<file path="src/rtl/fetch_sequencer_pkg.sv">
// Shared definitions for the fetch sequencer and its neighbours.
package fetch_sequencer_pkg;

  localparam int P_WIDTH       = 8;
  localparam int I_WIDTH       = 16;
  localparam int CNT_W_DEFAULT = 16;

  typedef enum logic [1:0] {
    FS_IDLE,
    FS_RUN,
    FS_HALT
  } fetch_state_t;

endpackage

</file>
<file path="src/rtl/fetch_sequencer_if.sv">
// Bus between the fetch sequencer and its controller/decoder side.
interface fetch_sequencer_if
  import fetch_sequencer_pkg::*;
#(
  parameter int CNT_W = CNT_W_DEFAULT
);

  logic               start;
  logic               stall;
  logic               branch_taken;
  logic [P_WIDTH-1:0] branch_target;
  logic               halt;
  logic [P_WIDTH-1:0] pc;
  logic               fetch_valid;
  logic               done;
  logic               pc_wrap;
  logic [CNT_W-1:0]   retired;

  modport master (
    output start, stall, branch_taken, branch_target, halt,
    input  pc, fetch_valid, done, pc_wrap, retired
  );

  modport slave (
    input  start, stall, branch_taken, branch_target, halt,
    output pc, fetch_valid, done, pc_wrap, retired
  );

endinterface

</file>
<file path="src/rtl/fetch_sequencer_sat_counter.sv">
// Saturating up-counter with synchronous clear; holds at all-ones.
module sat_counter #(
  parameter int W = 16
) (
  input  logic         clk,
  input  logic         rst,
  input  logic         clr,
  input  logic         inc,
  output logic [W-1:0] q
);

  // Count up on inc, stop at all-ones; clear and reset both return to zero.
  always_ff @(posedge clk) begin
    if (rst || clr) begin
      q <= '0;
    end else if (inc && !(&q)) begin
      q <= q + W'(1);
    end
  end

endmodule

</file>
<file path="src/rtl/fetch_sequencer.sv">
// Program counter and fetch controller: start -> run -> halt, with
// branch/stall handling, a sticky wrap flag and a retired-instruction count.
module fetch_sequencer
  import fetch_sequencer_pkg::*;
#(
  parameter logic [P_WIDTH-1:0] START_ADDR = '0,
  parameter int                 CNT_W      = CNT_W_DEFAULT
) (
  input  logic             clk,
  input  logic             reset,
  fetch_sequencer_if.slave bus
);

  fetch_state_t       state, state_nxt;
  logic [P_WIDTH-1:0] pc_q, pc_nxt;
  logic               wrap_q, wrap_nxt;
  logic               cnt_clr, cnt_inc;
  logic [CNT_W-1:0]   cnt_q;

  // State, PC and wrap flag registers; reset discards any run in flight.
  always_ff @(posedge clk) begin
    if (reset) begin
      state  <= FS_IDLE;
      pc_q   <= '0;
      wrap_q <= 1'b0;
    end else begin
      state  <= state_nxt;
      pc_q   <= pc_nxt;
      wrap_q <= wrap_nxt;
    end
  end

  // Next-state and next-PC selection: stall > halt > branch > increment.
  always_comb begin
    state_nxt = state;
    pc_nxt    = pc_q;
    wrap_nxt  = wrap_q;
    cnt_clr   = 1'b0;
    cnt_inc   = 1'b0;
    unique case (state)
      FS_IDLE, FS_HALT: begin
        if (bus.start) begin
          state_nxt = FS_RUN;
          pc_nxt    = START_ADDR;
          wrap_nxt  = 1'b0;
          cnt_clr   = 1'b1;
        end
      end
      FS_RUN: begin
        if (bus.stall) begin
          // Instruction not retired; decoder inputs are ignored.
        end else if (bus.halt) begin
          state_nxt = FS_HALT;
          cnt_inc   = 1'b1;
        end else if (bus.branch_taken) begin
          pc_nxt  = bus.branch_target;
          cnt_inc = 1'b1;
        end else begin
          pc_nxt  = pc_q + P_WIDTH'(1);
          cnt_inc = 1'b1;
          if (&pc_q) begin
            wrap_nxt = 1'b1;
          end
        end
      end
      default: begin
        state_nxt = FS_IDLE;
      end
    endcase
  end

  sat_counter #(.W(CNT_W)) u_retired (
    .clk (clk),
    .rst (reset),
    .clr (cnt_clr),
    .inc (cnt_inc),
    .q   (cnt_q)
  );

  assign bus.pc          = pc_q;
  assign bus.pc_wrap     = wrap_q;
  assign bus.retired     = cnt_q;
  assign bus.fetch_valid = (state == FS_RUN);
  assign bus.done        = (state == FS_HALT);

endmodule
</file>
<file path="src/flat_wrapper.sv">
// flat-port wrapper written by rule: the top's interface ports become plain ports
module fetch_sequencer_flat import fetch_sequencer_pkg::*;
#(
  parameter logic [P_WIDTH-1:0] START_ADDR = '0,
  parameter int                 CNT_W      = CNT_W_DEFAULT
)
  (clk, reset, bus_start, bus_stall, bus_branch_taken, bus_branch_target, bus_halt, bus_pc, bus_fetch_valid, bus_done, bus_pc_wrap, bus_retired);
  fetch_sequencer_if #(.CNT_W(CNT_W)) bus_i ();
  input  logic clk;
  input  logic reset;
  input wire logic [$bits(bus_i.start)-1:0] bus_start;
  input wire logic [$bits(bus_i.stall)-1:0] bus_stall;
  input wire logic [$bits(bus_i.branch_taken)-1:0] bus_branch_taken;
  input wire logic [$bits(bus_i.branch_target)-1:0] bus_branch_target;
  input wire logic [$bits(bus_i.halt)-1:0] bus_halt;
  output wire logic [$bits(bus_i.pc)-1:0] bus_pc;
  output wire logic [$bits(bus_i.fetch_valid)-1:0] bus_fetch_valid;
  output wire logic [$bits(bus_i.done)-1:0] bus_done;
  output wire logic [$bits(bus_i.pc_wrap)-1:0] bus_pc_wrap;
  output wire logic [$bits(bus_i.retired)-1:0] bus_retired;
  assign bus_i.start = bus_start;
  assign bus_i.stall = bus_stall;
  assign bus_i.branch_taken = bus_branch_taken;
  assign bus_i.branch_target = bus_branch_target;
  assign bus_i.halt = bus_halt;
  assign bus_pc = bus_i.pc;
  assign bus_fetch_valid = bus_i.fetch_valid;
  assign bus_done = bus_i.done;
  assign bus_pc_wrap = bus_i.pc_wrap;
  assign bus_retired = bus_i.retired;
  fetch_sequencer #(.START_ADDR(START_ADDR), .CNT_W(CNT_W)) u_core (.clk(clk), .reset(reset), .bus(bus_i));
endmodule
</file>
<file path="config.mk">
export PLATFORM = asap7
export DESIGN_NAME = fetch_sequencer_flat
export DESIGN_NICKNAME = d
export VERILOG_FILES = /design/src/rtl/fetch_sequencer_pkg.sv /design/src/rtl/fetch_sequencer_if.sv /design/src/rtl/fetch_sequencer_sat_counter.sv /design/src/rtl/fetch_sequencer.sv /design/src/flat_wrapper.sv
export SDC_FILE = /design/constraint.sdc
export NUM_CORES = 1
export LEC_CHECK = 0
export BUFFER_PORTS_ARGS = -buffer_cell BUFx2_ASAP7_75t_R
export CORE_MARGIN = 1.5
export CORE_UTILIZATION = 59
export CORNER = BC
export DETAILED_ROUTE_END_ITERATION = 12
export GPL_ROUTABILITY_DRIVEN = 0
export GPL_TIMING_DRIVEN = 0
export PLACE_DENSITY = 0.86
export SLEW_MARGIN = 20
export SYNTH_ARGS = -nofsm -noshare
export SYNTH_HDL_FRONTEND = slang
export SYNTH_SLANG_ARGS = --single-unit
</file>
<file path="constraint.sdc">
# times in ps, capacitances in fF
create_clock -name clk -period 287 [get_ports clk]
set_input_delay 14.35 -clock clk [delete_from_list [all_inputs] [get_ports clk]]
set_output_delay 14.35 -clock clk [all_outputs]
set_load 3 [all_outputs]
</file>
## After elaboration in Yosys (flattened, before gate mapping)

Cells that the tools add are included.

- Logic and storage cells: 44
- Output and inout bits: 27
- Input bits: 14
- Bits in registers: 27

- Add/subtract/negate cells: 2
- Equality and inequality tests: 8
- Reductions and logical operators: 11
- Muxes and demuxes: 19

Operators with widths:

| operator | count |
|---|---|
| $mux W8 | 4 |
| $add A16 B1 Y16 const B | 1 |
| $pmux W8 S2 | 1 |
| $reduce_and A16 Y1 | 1 |
| $ne A2 B2 Y1 const B | 5 |
| $mux W1 | 9 |
| $add A8 B1 Y8 const B | 1 |
| $reduce_and A8 Y1 | 1 |
| $mux W2 | 3 |
| $reduce_and A6 Y1 | 1 |
| $pmux W2 S2 | 1 |
| $reduce_and A4 Y1 | 1 |
| $reduce_and A3 Y1 | 1 |
| $eq A2 B1 Y1 const B | 1 |
| $eq A2 B2 Y1 const B | 1 |
| $logic_not A2 Y1 | 1 |
| $ne A2 B1 Y1 const B | 1 |
| $pmux W1 S2 | 1 |
| $reduce_bool A2 Y1 | 1 |
| $reduce_or A2 Y1 | 1 |
| $logic_and A1 B1 Y1 | 1 |
| $logic_not A1 Y1 | 1 |
| $logic_or A1 B1 Y1 | 1 |

## Longest topological paths before layout

Gate-level depths: netlist (run 1).

- Word-level depth: 6
- Gate-level depth with buffers: 6

## Cells and area by module

Synthesis (run 1) repeated with hierarchy kept, for this count alone.

- Cells, all modules: 193
- Area total of the unflattened synthesis: 23.590 um^2

Modules (own cells, without submodules):

| module | times used | area an instance (um^2) | cells each |
|---|---|---|---|
| sat_counter | 1 | 13.399 | 106 |
| fetch_sequencer | 1 | 10.191 | 87 |

## Least setup slack after synthesis (run 1)

No wires, ideal clock.

- Path type: register -> register
- Start point: register u_core.u_retired.q[9]
- End point: register u_core.u_retired.q[14]
- Path buffers: 0
- Data required time: 276.9 ps
- Cell stages (with the launch flop): 5
- Arrival time: 171.0 ps
- Setup slack: 105.9 ps
- Period minus slack after synthesis: 181.1 ps
- Cell sequence: DFFHQNx1 OR3x2 OR4x1 OR5x1 OA211x2

- Longest elaborated chain between the ends: 3

Ends and longest elaborated chain:

| what | line | source |
|---|---|---|
| from (decl) | fetch_sequencer_sat_counter.sv:9 | `output logic [W-1:0] q` |
| from (signal assigned) | fetch_sequencer_sat_counter.sv:17 | `q <= q + W'(1);` |
| parallel branches: the longest is 3 deep, another holds $add A16 B1 Y16 | -- |  |

Parallel ways; which one is timed is not known.
A chain may end at the register's enable or synchronous reset.

## Final worst setup path (run 1)

Ends and elaborated chain as after synthesis.

==> results.sh, run 1 <==
export IMPL_fillCellCount=222
export IMPL_stdcell_area_sq_um=28.9
export IMPL_viasPerCell=7.07
export IMPL_hpwl_um=374
export IMPL_critPathMaxFanout=6
export IMPL_final_min_clock_period_ps=186
export IMPL_worstMarginPinSlew_ps=58.2
export IMPL_clkLatencyLatePin_ps=38
export IMPL_drc_errors=0
export IMPL_arrival_ps=224
export IMPL_cts_resized_gates=0
export IMPL_fin_tns_setup_ps=0
export IMPL_cellLeakagePower_nw=17.6
export IMPL_grt_max_degree=16
export IMPL_multi_input_area_sq_um=13.9
export IMPL_start_util=0.608
export IMPL_syn2layout_area_growth_pct=20.2
export IMPL_ant_nets=0
export IMPL_clock_sinks=27
export IMPL_synth_avg_cell_area_sq_um=0.122
export IMPL_ys_warn_count=1
export IMPL_die_h_um=9.39
export IMPL_detail_route_wl_per_cell_um=1.67
export IMPL_sw_frac_of_total=0.254
export IMPL_path_cells="OR3x2, OR4x1, OR5x1, OA211x2"
export IMPL_ctsRootBufferMaster="BUFx2"
export IMPL_yosys_cell_types_count=27
export IMPL_cpPeakStageDelay_ps=53
export IMPL_fmax_mhz=5390
export IMPL_critical_path_class="reg -> reg"
export IMPL_synth_fp_nets=212
export IMPL_coreArea_sq_um=39.6
export IMPL_clock_skew_ps=3.62
export IMPL_h_tree_depth=1
export IMPL_synth_area_sq_um=24.1
export IMPL_cpMaxStageDelayCell="DFFHQNx1"
export IMPL_peakVddDrop_uv=3250
export IMPL_worstSetupStartpointType="register"
export IMPL_internal_power_mw=0.199
export IMPL_antennaDiodeCount=0
export IMPL_p_switching_mw=0.0675
export IMPL_cp_data_required_time_ps=325
export IMPL_cts_made_buffers=3
export IMPL_dr_first_iter_drc_count=39
export IMPL_final_hold_violation_count=0
export IMPL_crit_path_end_kind="register"
export IMPL_drive_above_1_share=0.393
export IMPL_rows=23
export IMPL_drv_cap=0
export IMPL_period_share=0.647
export IMPL_final_cell_mix="BUFx2 (55), INVx1 (32), DFFHQNx1 (27)"
export IMPL_netlist_instances=198
export IMPL_grt_overflow_total=0
export IMPL_vias=2050
export IMPL_ioPinCount=41
export IMPL_clockPowerShare=0.308
export IMPL_seq_area_sq_um=7.87
export IMPL_io_buffers=39
export IMPL_drv_slew=0
export IMPL_track_usage=0.0654
export IMPL_grt_pass1_vias=1794
export IMPL_dieArea_sq_um=88.1
export IMPL_die_width_um=9.39
export IMPL_hp_class="in -> reg"
export IMPL_rsz0062_at_grt="false"
export IMPL_drt_total_wl_um=485
export IMPL_clkSlewWorstSetupHoldPaths_ps=34
export IMPL_layout_commonest_cell="BUFx2"
export IMPL_slew_headroom=0.818
export IMPL_setup_viol=0
export IMPL_cts_tree="done"
export IMPL_powerDensity_mw_per_mm2=9210
export IMPL_placed_area_sq_um=28.3
export IMPL_synth_seq_cells=27
export IMPL_pwr_share_seq=0.546
export IMPL_nets=259
export IMPL_grt_pass1_wl_um=782
export IMPL_clock_path_buffers=2
export IMPL_seq_area_frac_synth=0.327
export IMPL_status="finished clean"
export IMPL_combPwrFrac=0.146
export IMPL_dr_pass1_iters=3
[final cells by class]
type / instances / share of cell area
buffer: 11 / 0.0302
clock buffer: 4 / 0.0156
inverter: 33 / 0.0504
multi-input combinational: 127 / 0.479
sequential: 27 / 0.272
tap: 46 / 0.0464
timing repair buffer: 42 / 0.106
[critical path: cells and delay by family, from the launching register on]
| family | cells | cell delay (ps) |
|---|---|---|
| AO/OA/AOI/OAI | 1 | 26 |
| AND/OR/NAND/NOR | 3 | 107 |
| flip-flops | 1 | 53 |
[per-stage QoR]
step	instances	hold slack [ps]	worst slack (ps)	util	power, mW
after global routing	290	3.24	96.0	0.731	0.271
final	290	3.33	101	0.731	0.266
after CTS	289	0.0757	102	0.729	0.267
after floorplan	198	28.5	106	-	0.179
after global placement	283	36.1	100	0.714	0.188
after detailed placement	283	36.5	99.3	0.714	0.189
[power groups by stage]
stage / Combinational [mW] / Clock [mW] / Sequential [mW]
after detailed placement: 0.0377 / 0 / 0.151
after global placement: 0.0375 / 0 / 0.151
after global routing: 0.0404 / 0.0854 / 0.146
after floorplan: 0.0281 / 0 / 0.151
after CTS: 0.0384 / 0.0827 / 0.145
final: 0.0388 / 0.0821 / 0.145
[state kept, by name (all words and copies together) (netlist names)]
signal and flops:
u_core.bus.pc 8, u_core.bus.pc_wrap 1, u_core.state 2, u_core.u_retired.q 16
[synth_stat cells]
cell type | n | area, sq um
AND2x2 | 7 | 0.612
AND3x1 | 12 | 1.05
AND4x1 | 9 | 0.919
AND5x1 | 2 | 0.233
AO21x1 | 10 | 0.875
AO31x2 | 3 | 0.700
AO32x1 | 8 | 0.933
AOI211x1 | 1 | 0.175
AOI21x1 | 5 | 0.583
BUFx2 | 10 | 0.729
BUFx6f | 1 | 0.146
DFFHQNx1 | 27 | 7.87
INVx1 | 32 | 1.40
INVx2 | 1 | 0.0583
NAND2x1 | 6 | 0.525
NOR2x1 | 2 | 0.175
NOR3x1 | 5 | 0.802
OA211x2 | 9 | 1.05
OA21x2 | 7 | 0.714
OA31x2 | 3 | 0.656
OAI21x1 | 6 | 0.700
OR2x2 | 5 | 0.437
OR3x1 | 10 | 0.875
OR3x2 | 3 | 0.306
OR4x1 | 9 | 0.919
OR5x1 | 4 | 0.467
XNOR2x2 | 1 | 0.160
[path summary, 6_finish.rpt]
check,slack (ps),start,cells after the start,endpoint
worst max-delay path,101,u_core.u_retired.q[9],4,u_core.u_retired.q[14]
worst min-delay path,3,bus_branch_target[5],3,u_core.bus.pc[5]
worst max register to register,101,u_core.u_retired.q[9],4,u_core.u_retired.q[14]
worst min register to register,38,u_core.bus.pc_wrap,1,u_core.bus.pc_wrap
[cells by family (layout without fill, tap and decap cells)]
family	count (synthesis)	count (layout)	share of synthesized area
simple gates	74	74	0.304
compound gates	52	52	0.265
buf+inv	44	90	0.0969
flops	27	27	0.327
xor+xnor	1	1	0.00666
[routing by layer]
metal / GRT usage / routed length (um) / up-vias / part of all wire
M1: - / - / 809 / -
M2: 0.156 / 196 / 1075 / 0.40
M3: 0.126 / 221 / 137 / 0.46
M4: 0.0180 / 47 / 29 / 0.097
M5: 0.0177 / 21 / 0 / 0.043
M6: 0 / 0 / 0 / 0
M7: 0 / 0 / - / 0
[timing repair]
action                    CTS  global route
hold endpoints to repair    2             1
hold buffers                2             1
setup buffers               0             0
Note: power is estimated with default switching activity, not from simulation.
==> run 2: changes to the inputs <==
- CORE_UTILIZATION: 59 -> 55
- PLACE_DENSITY: 0.86 -> 0.81
- clock period: 287 -> 190 ps (I/O delays scaled with it)
==> results.sh, run 2 (synthesis results as in run 1) <==
export IMPL_rsz0062_at_grt="false"
export IMPL_track_usage=0.0676
export IMPL_io_buffers=39
export IMPL_hpwl_um=378
export IMPL_clock_path_buffers=2
export IMPL_top_register="u_core.u_retired.q"
export IMPL_drive_above_1_share=0.406
export IMPL_detail_route_wl_per_cell_um=1.65
export IMPL_whs_ps=1.19
export IMPL_dr_first_iter_drc_count=36
export IMPL_cpMaxStageDelayCell="DFFHQNx1"
export IMPL_vias=1982
export IMPL_viasPerCell=6.67
export IMPL_period_share=0.977
export IMPL_coreArea_sq_um=42.7
export IMPL_dr_wl_m3_um=231
export IMPL_arrival_ps=225
export IMPL_fmax_mhz=5390
export IMPL_clock_skew_ps=3.58
export IMPL_setup_viol=0
export IMPL_die_h_um=9.62
export IMPL_dr_pass1_iters=4
export IMPL_nets=264
export IMPL_drv_cap=0
export IMPL_powerDensity_mw_per_mm2=15000
export IMPL_dp_cells=285
export IMPL_drt_total_wl_um=491
export IMPL_worstMarginPinSlew_ps=57.7
export IMPL_grt_overflow_total=0
export IMPL_syn2layout_area_growth_pct=22.8
export IMPL_antennaDiodeCount=0
export IMPL_rrSetupSlack_ps=4
export IMPL_grt_pass1_wl_um=811
export IMPL_clock_sinks=27
export IMPL_rr_endpoint="u_core.u_retired.q[11]"
export IMPL_rows=24
export IMPL_critical_path_class="reg -> reg"
export IMPL_hold_depth=3
export IMPL_peakVddDrop_uv=4730
export IMPL_final_hold_violation_count=0
export IMPL_cpPeakStageDelay_ps=51
export IMPL_ioPinCount=41
export IMPL_path_delay_family="simple AND/OR/NAND/NOR gates"
export IMPL_start_util=0.564
export IMPL_holdPathEnd="u_core.bus.pc[3]"
export IMPL_final_cell_mix="BUFx2 (60), INVx1 (32), DFFHQNx1 (27)"
export IMPL_ctsRootBufferMaster="BUFx2"
export IMPL_layout_commonest_cell="BUFx2"
export IMPL_crit_path_end_kind="register"
export IMPL_stdcell_count=297
export IMPL_r2r_cells=4
export IMPL_r2r_start="u_core.u_retired.q[2]"
export IMPL_die_width_um=9.62
export IMPL_path_cells="OR4x1, OR3x2, OR4x1, OA211x2"
export IMPL_status="finished clean"
export IMPL_cts_made_buffers=3
export IMPL_cp_common_cell="OR4x1"
export IMPL_grt_pass1_vias=1862
export IMPL_cellLeakagePower_nw=18.1
export IMPL_hp_start="bus_branch_target[3]"
export IMPL_h_tree_depth=1
export IMPL_fin_tns_setup_ps=0
export IMPL_largest_reg_flops=16
export IMPL_final_min_clock_period_ps=186
export IMPL_cp_data_required_time_ps=229
export IMPL_wl_m4_um=38
export IMPL_clkSlewWorstSetupHoldPaths_ps=37
export IMPL_critPathBufInv=0
export IMPL_grt_max_degree=17
export IMPL_dieArea_sq_um=92.4
export IMPL_cts_tree="done"
export IMPL_drc_errors=0
export IMPL_clkLatencyLatePin_ps=39
export IMPL_hp_class="in -> reg"
export IMPL_startpoint="u_core.u_retired.q[2]"
export IMPL_m2_length_um=196
export IMPL_drv_slew=0
export IMPL_critPathMaxFanout=7
export IMPL_slew_headroom=0.820
export IMPL_worstSetupStartpointType="register"
export IMPL_ant_nets=0
export IMPL_fillCellCount=249
## run 2: cell types whose count changed in the layout (fill, tap and decap cells not counted)
cell and change:
BUFx12 -1, BUFx24 +1, BUFx2 +5
## run 2: worst max-delay path by stage
stage / slack (ps) / end / cells past startpoint
after floorplan: 9 / u_core.u_retired.q[14] / 4
after global placement: 2 / u_core.u_retired.q[14] / 4
after detailed placement: 1 / u_core.u_retired.q[14] / 4
after CTS: 6 / u_core.u_retired.q[14] / 4
after global routing: 0.2 / u_core.u_retired.q[14] / 4
final: 4 / u_core.u_retired.q[11] / 4
## run 2: repair_timing
item | 4_1_cts | 5_1_grt
endpoints found under the hold margin | 10 | 0
hold buffers | 8 | 0
setup buffers | 0 | 0
resized for setup | 0 | 0
## run 2: cell type report
| type | instances | area (sq um) | area share |
|---|---|---|---|
| plain buffers | 11 | 0.875 | 0.0296 |
| repair buffers | 47 | 3.43 | 0.116 |
| multi-input cells | 127 | 13.9 | 0.469 |
| clock buffers | 4 | 0.656 | 0.0222 |
| well taps | 48 | 1.40 | 0.0474 |
| flip-flops and latches | 27 | 7.87 | 0.266 |
| inverters | 33 | 1.46 | 0.0493 |
## run 2: worst reg2reg max path, delay by kind of cell, from the launching register on
family,cells,stage delay (ps)
simple gates,3,107
compound gates,1,28
flops,1,51
## run 2: routing by layer
layer	vias to the layer above	part of all wire	track usage
M1	819	-	-
M2	1033	0.40	0.152
M3	102	0.47	0.134
M4	28	0.077	0.0213
M5	0	0.049	0.0202
M6	0	0	0
M7	-	0	0
## run 2: where the power goes
group	switching [mW]	leakage [nW]	total (mW)	internal, mW
clock	0.0713	0.587	0.164	0.0922
combinational	0.0332	13.1	0.0605	0.0273
sequential	0.00273	4.45	0.220	0.217
total	0.107	18.1	0.444	0.337
## run 2: stage by stage
stage | utilization | worst slack (ps) | power, mW | area [sq um]
after floorplan | - | 8.93 | 0.270 | 24.1
after global placement | 0.663 | 2.45 | 0.285 | 28.3
after detailed placement | 0.663 | 1.39 | 0.285 | 28.3
after CTS | 0.692 | 5.61 | 0.445 | 29.6
after global routing | 0.692 | 0.155 | 0.454 | 29.6
final | 0.692 | 4.40 | 0.444 | 29.6
==> run 3: changes to the inputs <==
- CELL_PAD_IN_SITES_DETAIL_PLACEMENT: not set -> 0
- CELL_PAD_IN_SITES_GLOBAL_PLACEMENT: not set -> 1
- CORE_MARGIN: 1.5 -> not set
- CORE_UTILIZATION: 55 -> 42
- PLACE_DENSITY: 0.81 -> not set
- PLACE_DENSITY_LB_ADDON: not set -> 0.1
==> results.sh, run 3 (synthesis results as in run 1) <==
export IMPL_status="finished clean"
export IMPL_peakVddDrop_uv=3670
export IMPL_rsz0062_at_grt="false"
export IMPL_arrival_ps=224
export IMPL_track_usage=0.0669
export IMPL_hpwl_um=378
export IMPL_cts_made_buffers=3
export IMPL_worstMarginPinSlew_ps=59.7
export IMPL_clock_path_buffers=2
export IMPL_final_cell_mix="BUFx2 (60), INVx1 (32), DFFHQNx1 (26)"
export IMPL_largest_reg_flops=16
export IMPL_h_tree_depth=1
export IMPL_drv_cap=0
export IMPL_dr_pass1_iters=2
export IMPL_final_hold_violation_count=0
export IMPL_cellLeakagePower_nw=17.8
export IMPL_m2_length_um=216
export IMPL_hp_class="in -> reg"
export IMPL_period_share=0.975
export IMPL_final_min_clock_period_ps=185
export IMPL_ioPinCount=41
export IMPL_dr_first_iter_drc_count=21
export IMPL_antennaDiodeCount=0
export IMPL_pwr_share_seq=0.586
export IMPL_fmax_mhz=5400
export IMPL_drt_total_wl_um=494
export IMPL_powerDensity_mw_per_mm2=12800
export IMPL_drv_slew=0
export IMPL_crit_path_end_kind="register"
export IMPL_clock_sinks=27
export IMPL_nets=264
export IMPL_stdcell_count=303
export IMPL_viasPerCell=6.65
export IMPL_critPathMaxFanout=6
export IMPL_dr_wl_m3_um=210
export IMPL_clkSlewWorstSetupHoldPaths_ps=34
export IMPL_ctsRootBufferMaster="BUFx2"
export IMPL_combPwrFrac=0.162
export IMPL_top_register="u_core.u_retired.q"
export IMPL_rows=27
export IMPL_die_width_um=9.57
export IMPL_internal_power_mw=0.273
export IMPL_start_util=0.440
export IMPL_die_h_um=9.57
export IMPL_dieArea_sq_um=91.6
export IMPL_cp_data_required_time_ps=229
export IMPL_detail_route_wl_per_cell_um=1.63
export IMPL_drc_errors=0
export IMPL_post_route_util=0.537
export IMPL_slew_headroom=0.813
export IMPL_whs_ps=2.06
export IMPL_setup_viol=0
export IMPL_clkLatencyLatePin_ps=38
export IMPL_grt_max_degree=15
export IMPL_power_mw=0.375
export IMPL_wl_m4_um=42
export IMPL_cts_tree="done"
export IMPL_grt_overflow_total=0
export IMPL_dp_cells=291
export IMPL_vias=2014
export IMPL_grt_pass1_wl_um=801
export IMPL_ant_nets=0
export IMPL_clockPowerShare=0.252
export IMPL_clock_skew_ps=3.93
export IMPL_coreArea_sq_um=54.7
export IMPL_layout_commonest_cell="BUFx2"
export IMPL_io_buffers=39
export IMPL_fin_tns_setup_ps=0
export IMPL_sw_frac_of_total=0.273
export IMPL_p_switching_mw=0.102
export IMPL_syn2layout_area_growth_pct=22.1
export IMPL_critical_path_class="reg -> reg"
export IMPL_grt_pass1_vias=1888
export IMPL_drive_above_1_share=0.410
export IMPL_worstSetupStartpointType="register"
run 3: timing repair:
action	in CTS	in global routing
resized for setup	0	2
hold buffers	8	0
setup buffers	0	0
endpoints found under the setup margin	0	2
endpoints found under the hold margin	9	0
run 3: stage by stage:
stage,cell area [sq um],worst slack [ps]
6_report,29.4,4.73
3_3_place_gp,28.5,0.833
5_1_grt,29.4,0.548
2_1_floorplan,24.1,8.93
3_5_place_dp,28.5,0.529
4_1_cts,29.4,2.96
run 3: area by class of cell:
type	instances	area (sq um)
Sequential cell	27	7.89
Inverter	33	1.46
Fill cell	345	25.3
Timing Repair Buffer	47	3.43
Multi-Input combinational cell	127	13.9
Buffer	11	0.889
Tap cell	54	1.57
Clock buffer	4	0.292
run 3: routing by layer:
metal / share of wire / track usage / vias up
M1: - / - / 819
M2: 0.44 / 0.166 / 1054
M3: 0.43 / 0.117 / 114
M4: 0.085 / 0.0198 / 27
M5: 0.049 / 0.0259 / 0
M6: 0 / 0 / 0
M7: 0 / 0 / -
run 3: path summary, 6_finish.rpt:
check	cells past startpoint	startpoint	slack, ps	endpoint
worst max-delay path	4	u_core.u_retired.q[9]	5	u_core.u_retired.q[14]
worst max register to register	4	u_core.u_retired.q[9]	5	u_core.u_retired.q[14]
worst min-delay path	3	bus_branch_taken	2	u_core.bus.pc_wrap
worst min register to register	1	u_core.bus.pc_wrap	39	u_core.bus.pc_wrap
run 3: power groups by stage:
stage	clock [mW]	sequential, mW	combinational [mW]
finish	0.0945	0.220	0.0609
global route	0.0998	0.220	0.0635
CTS	0.0957	0.220	0.0611
detailed placement	0	0.228	0.0574
global placement	0	0.228	0.0575
floorplan	0	0.228	0.0424
run 3: critical path, cell delays in order, from the launching register on:
cell	delay, ps
DFFHQNx2	55
OR3x2	35
OR4x1	36
OR5x1	33
OA211x2	26
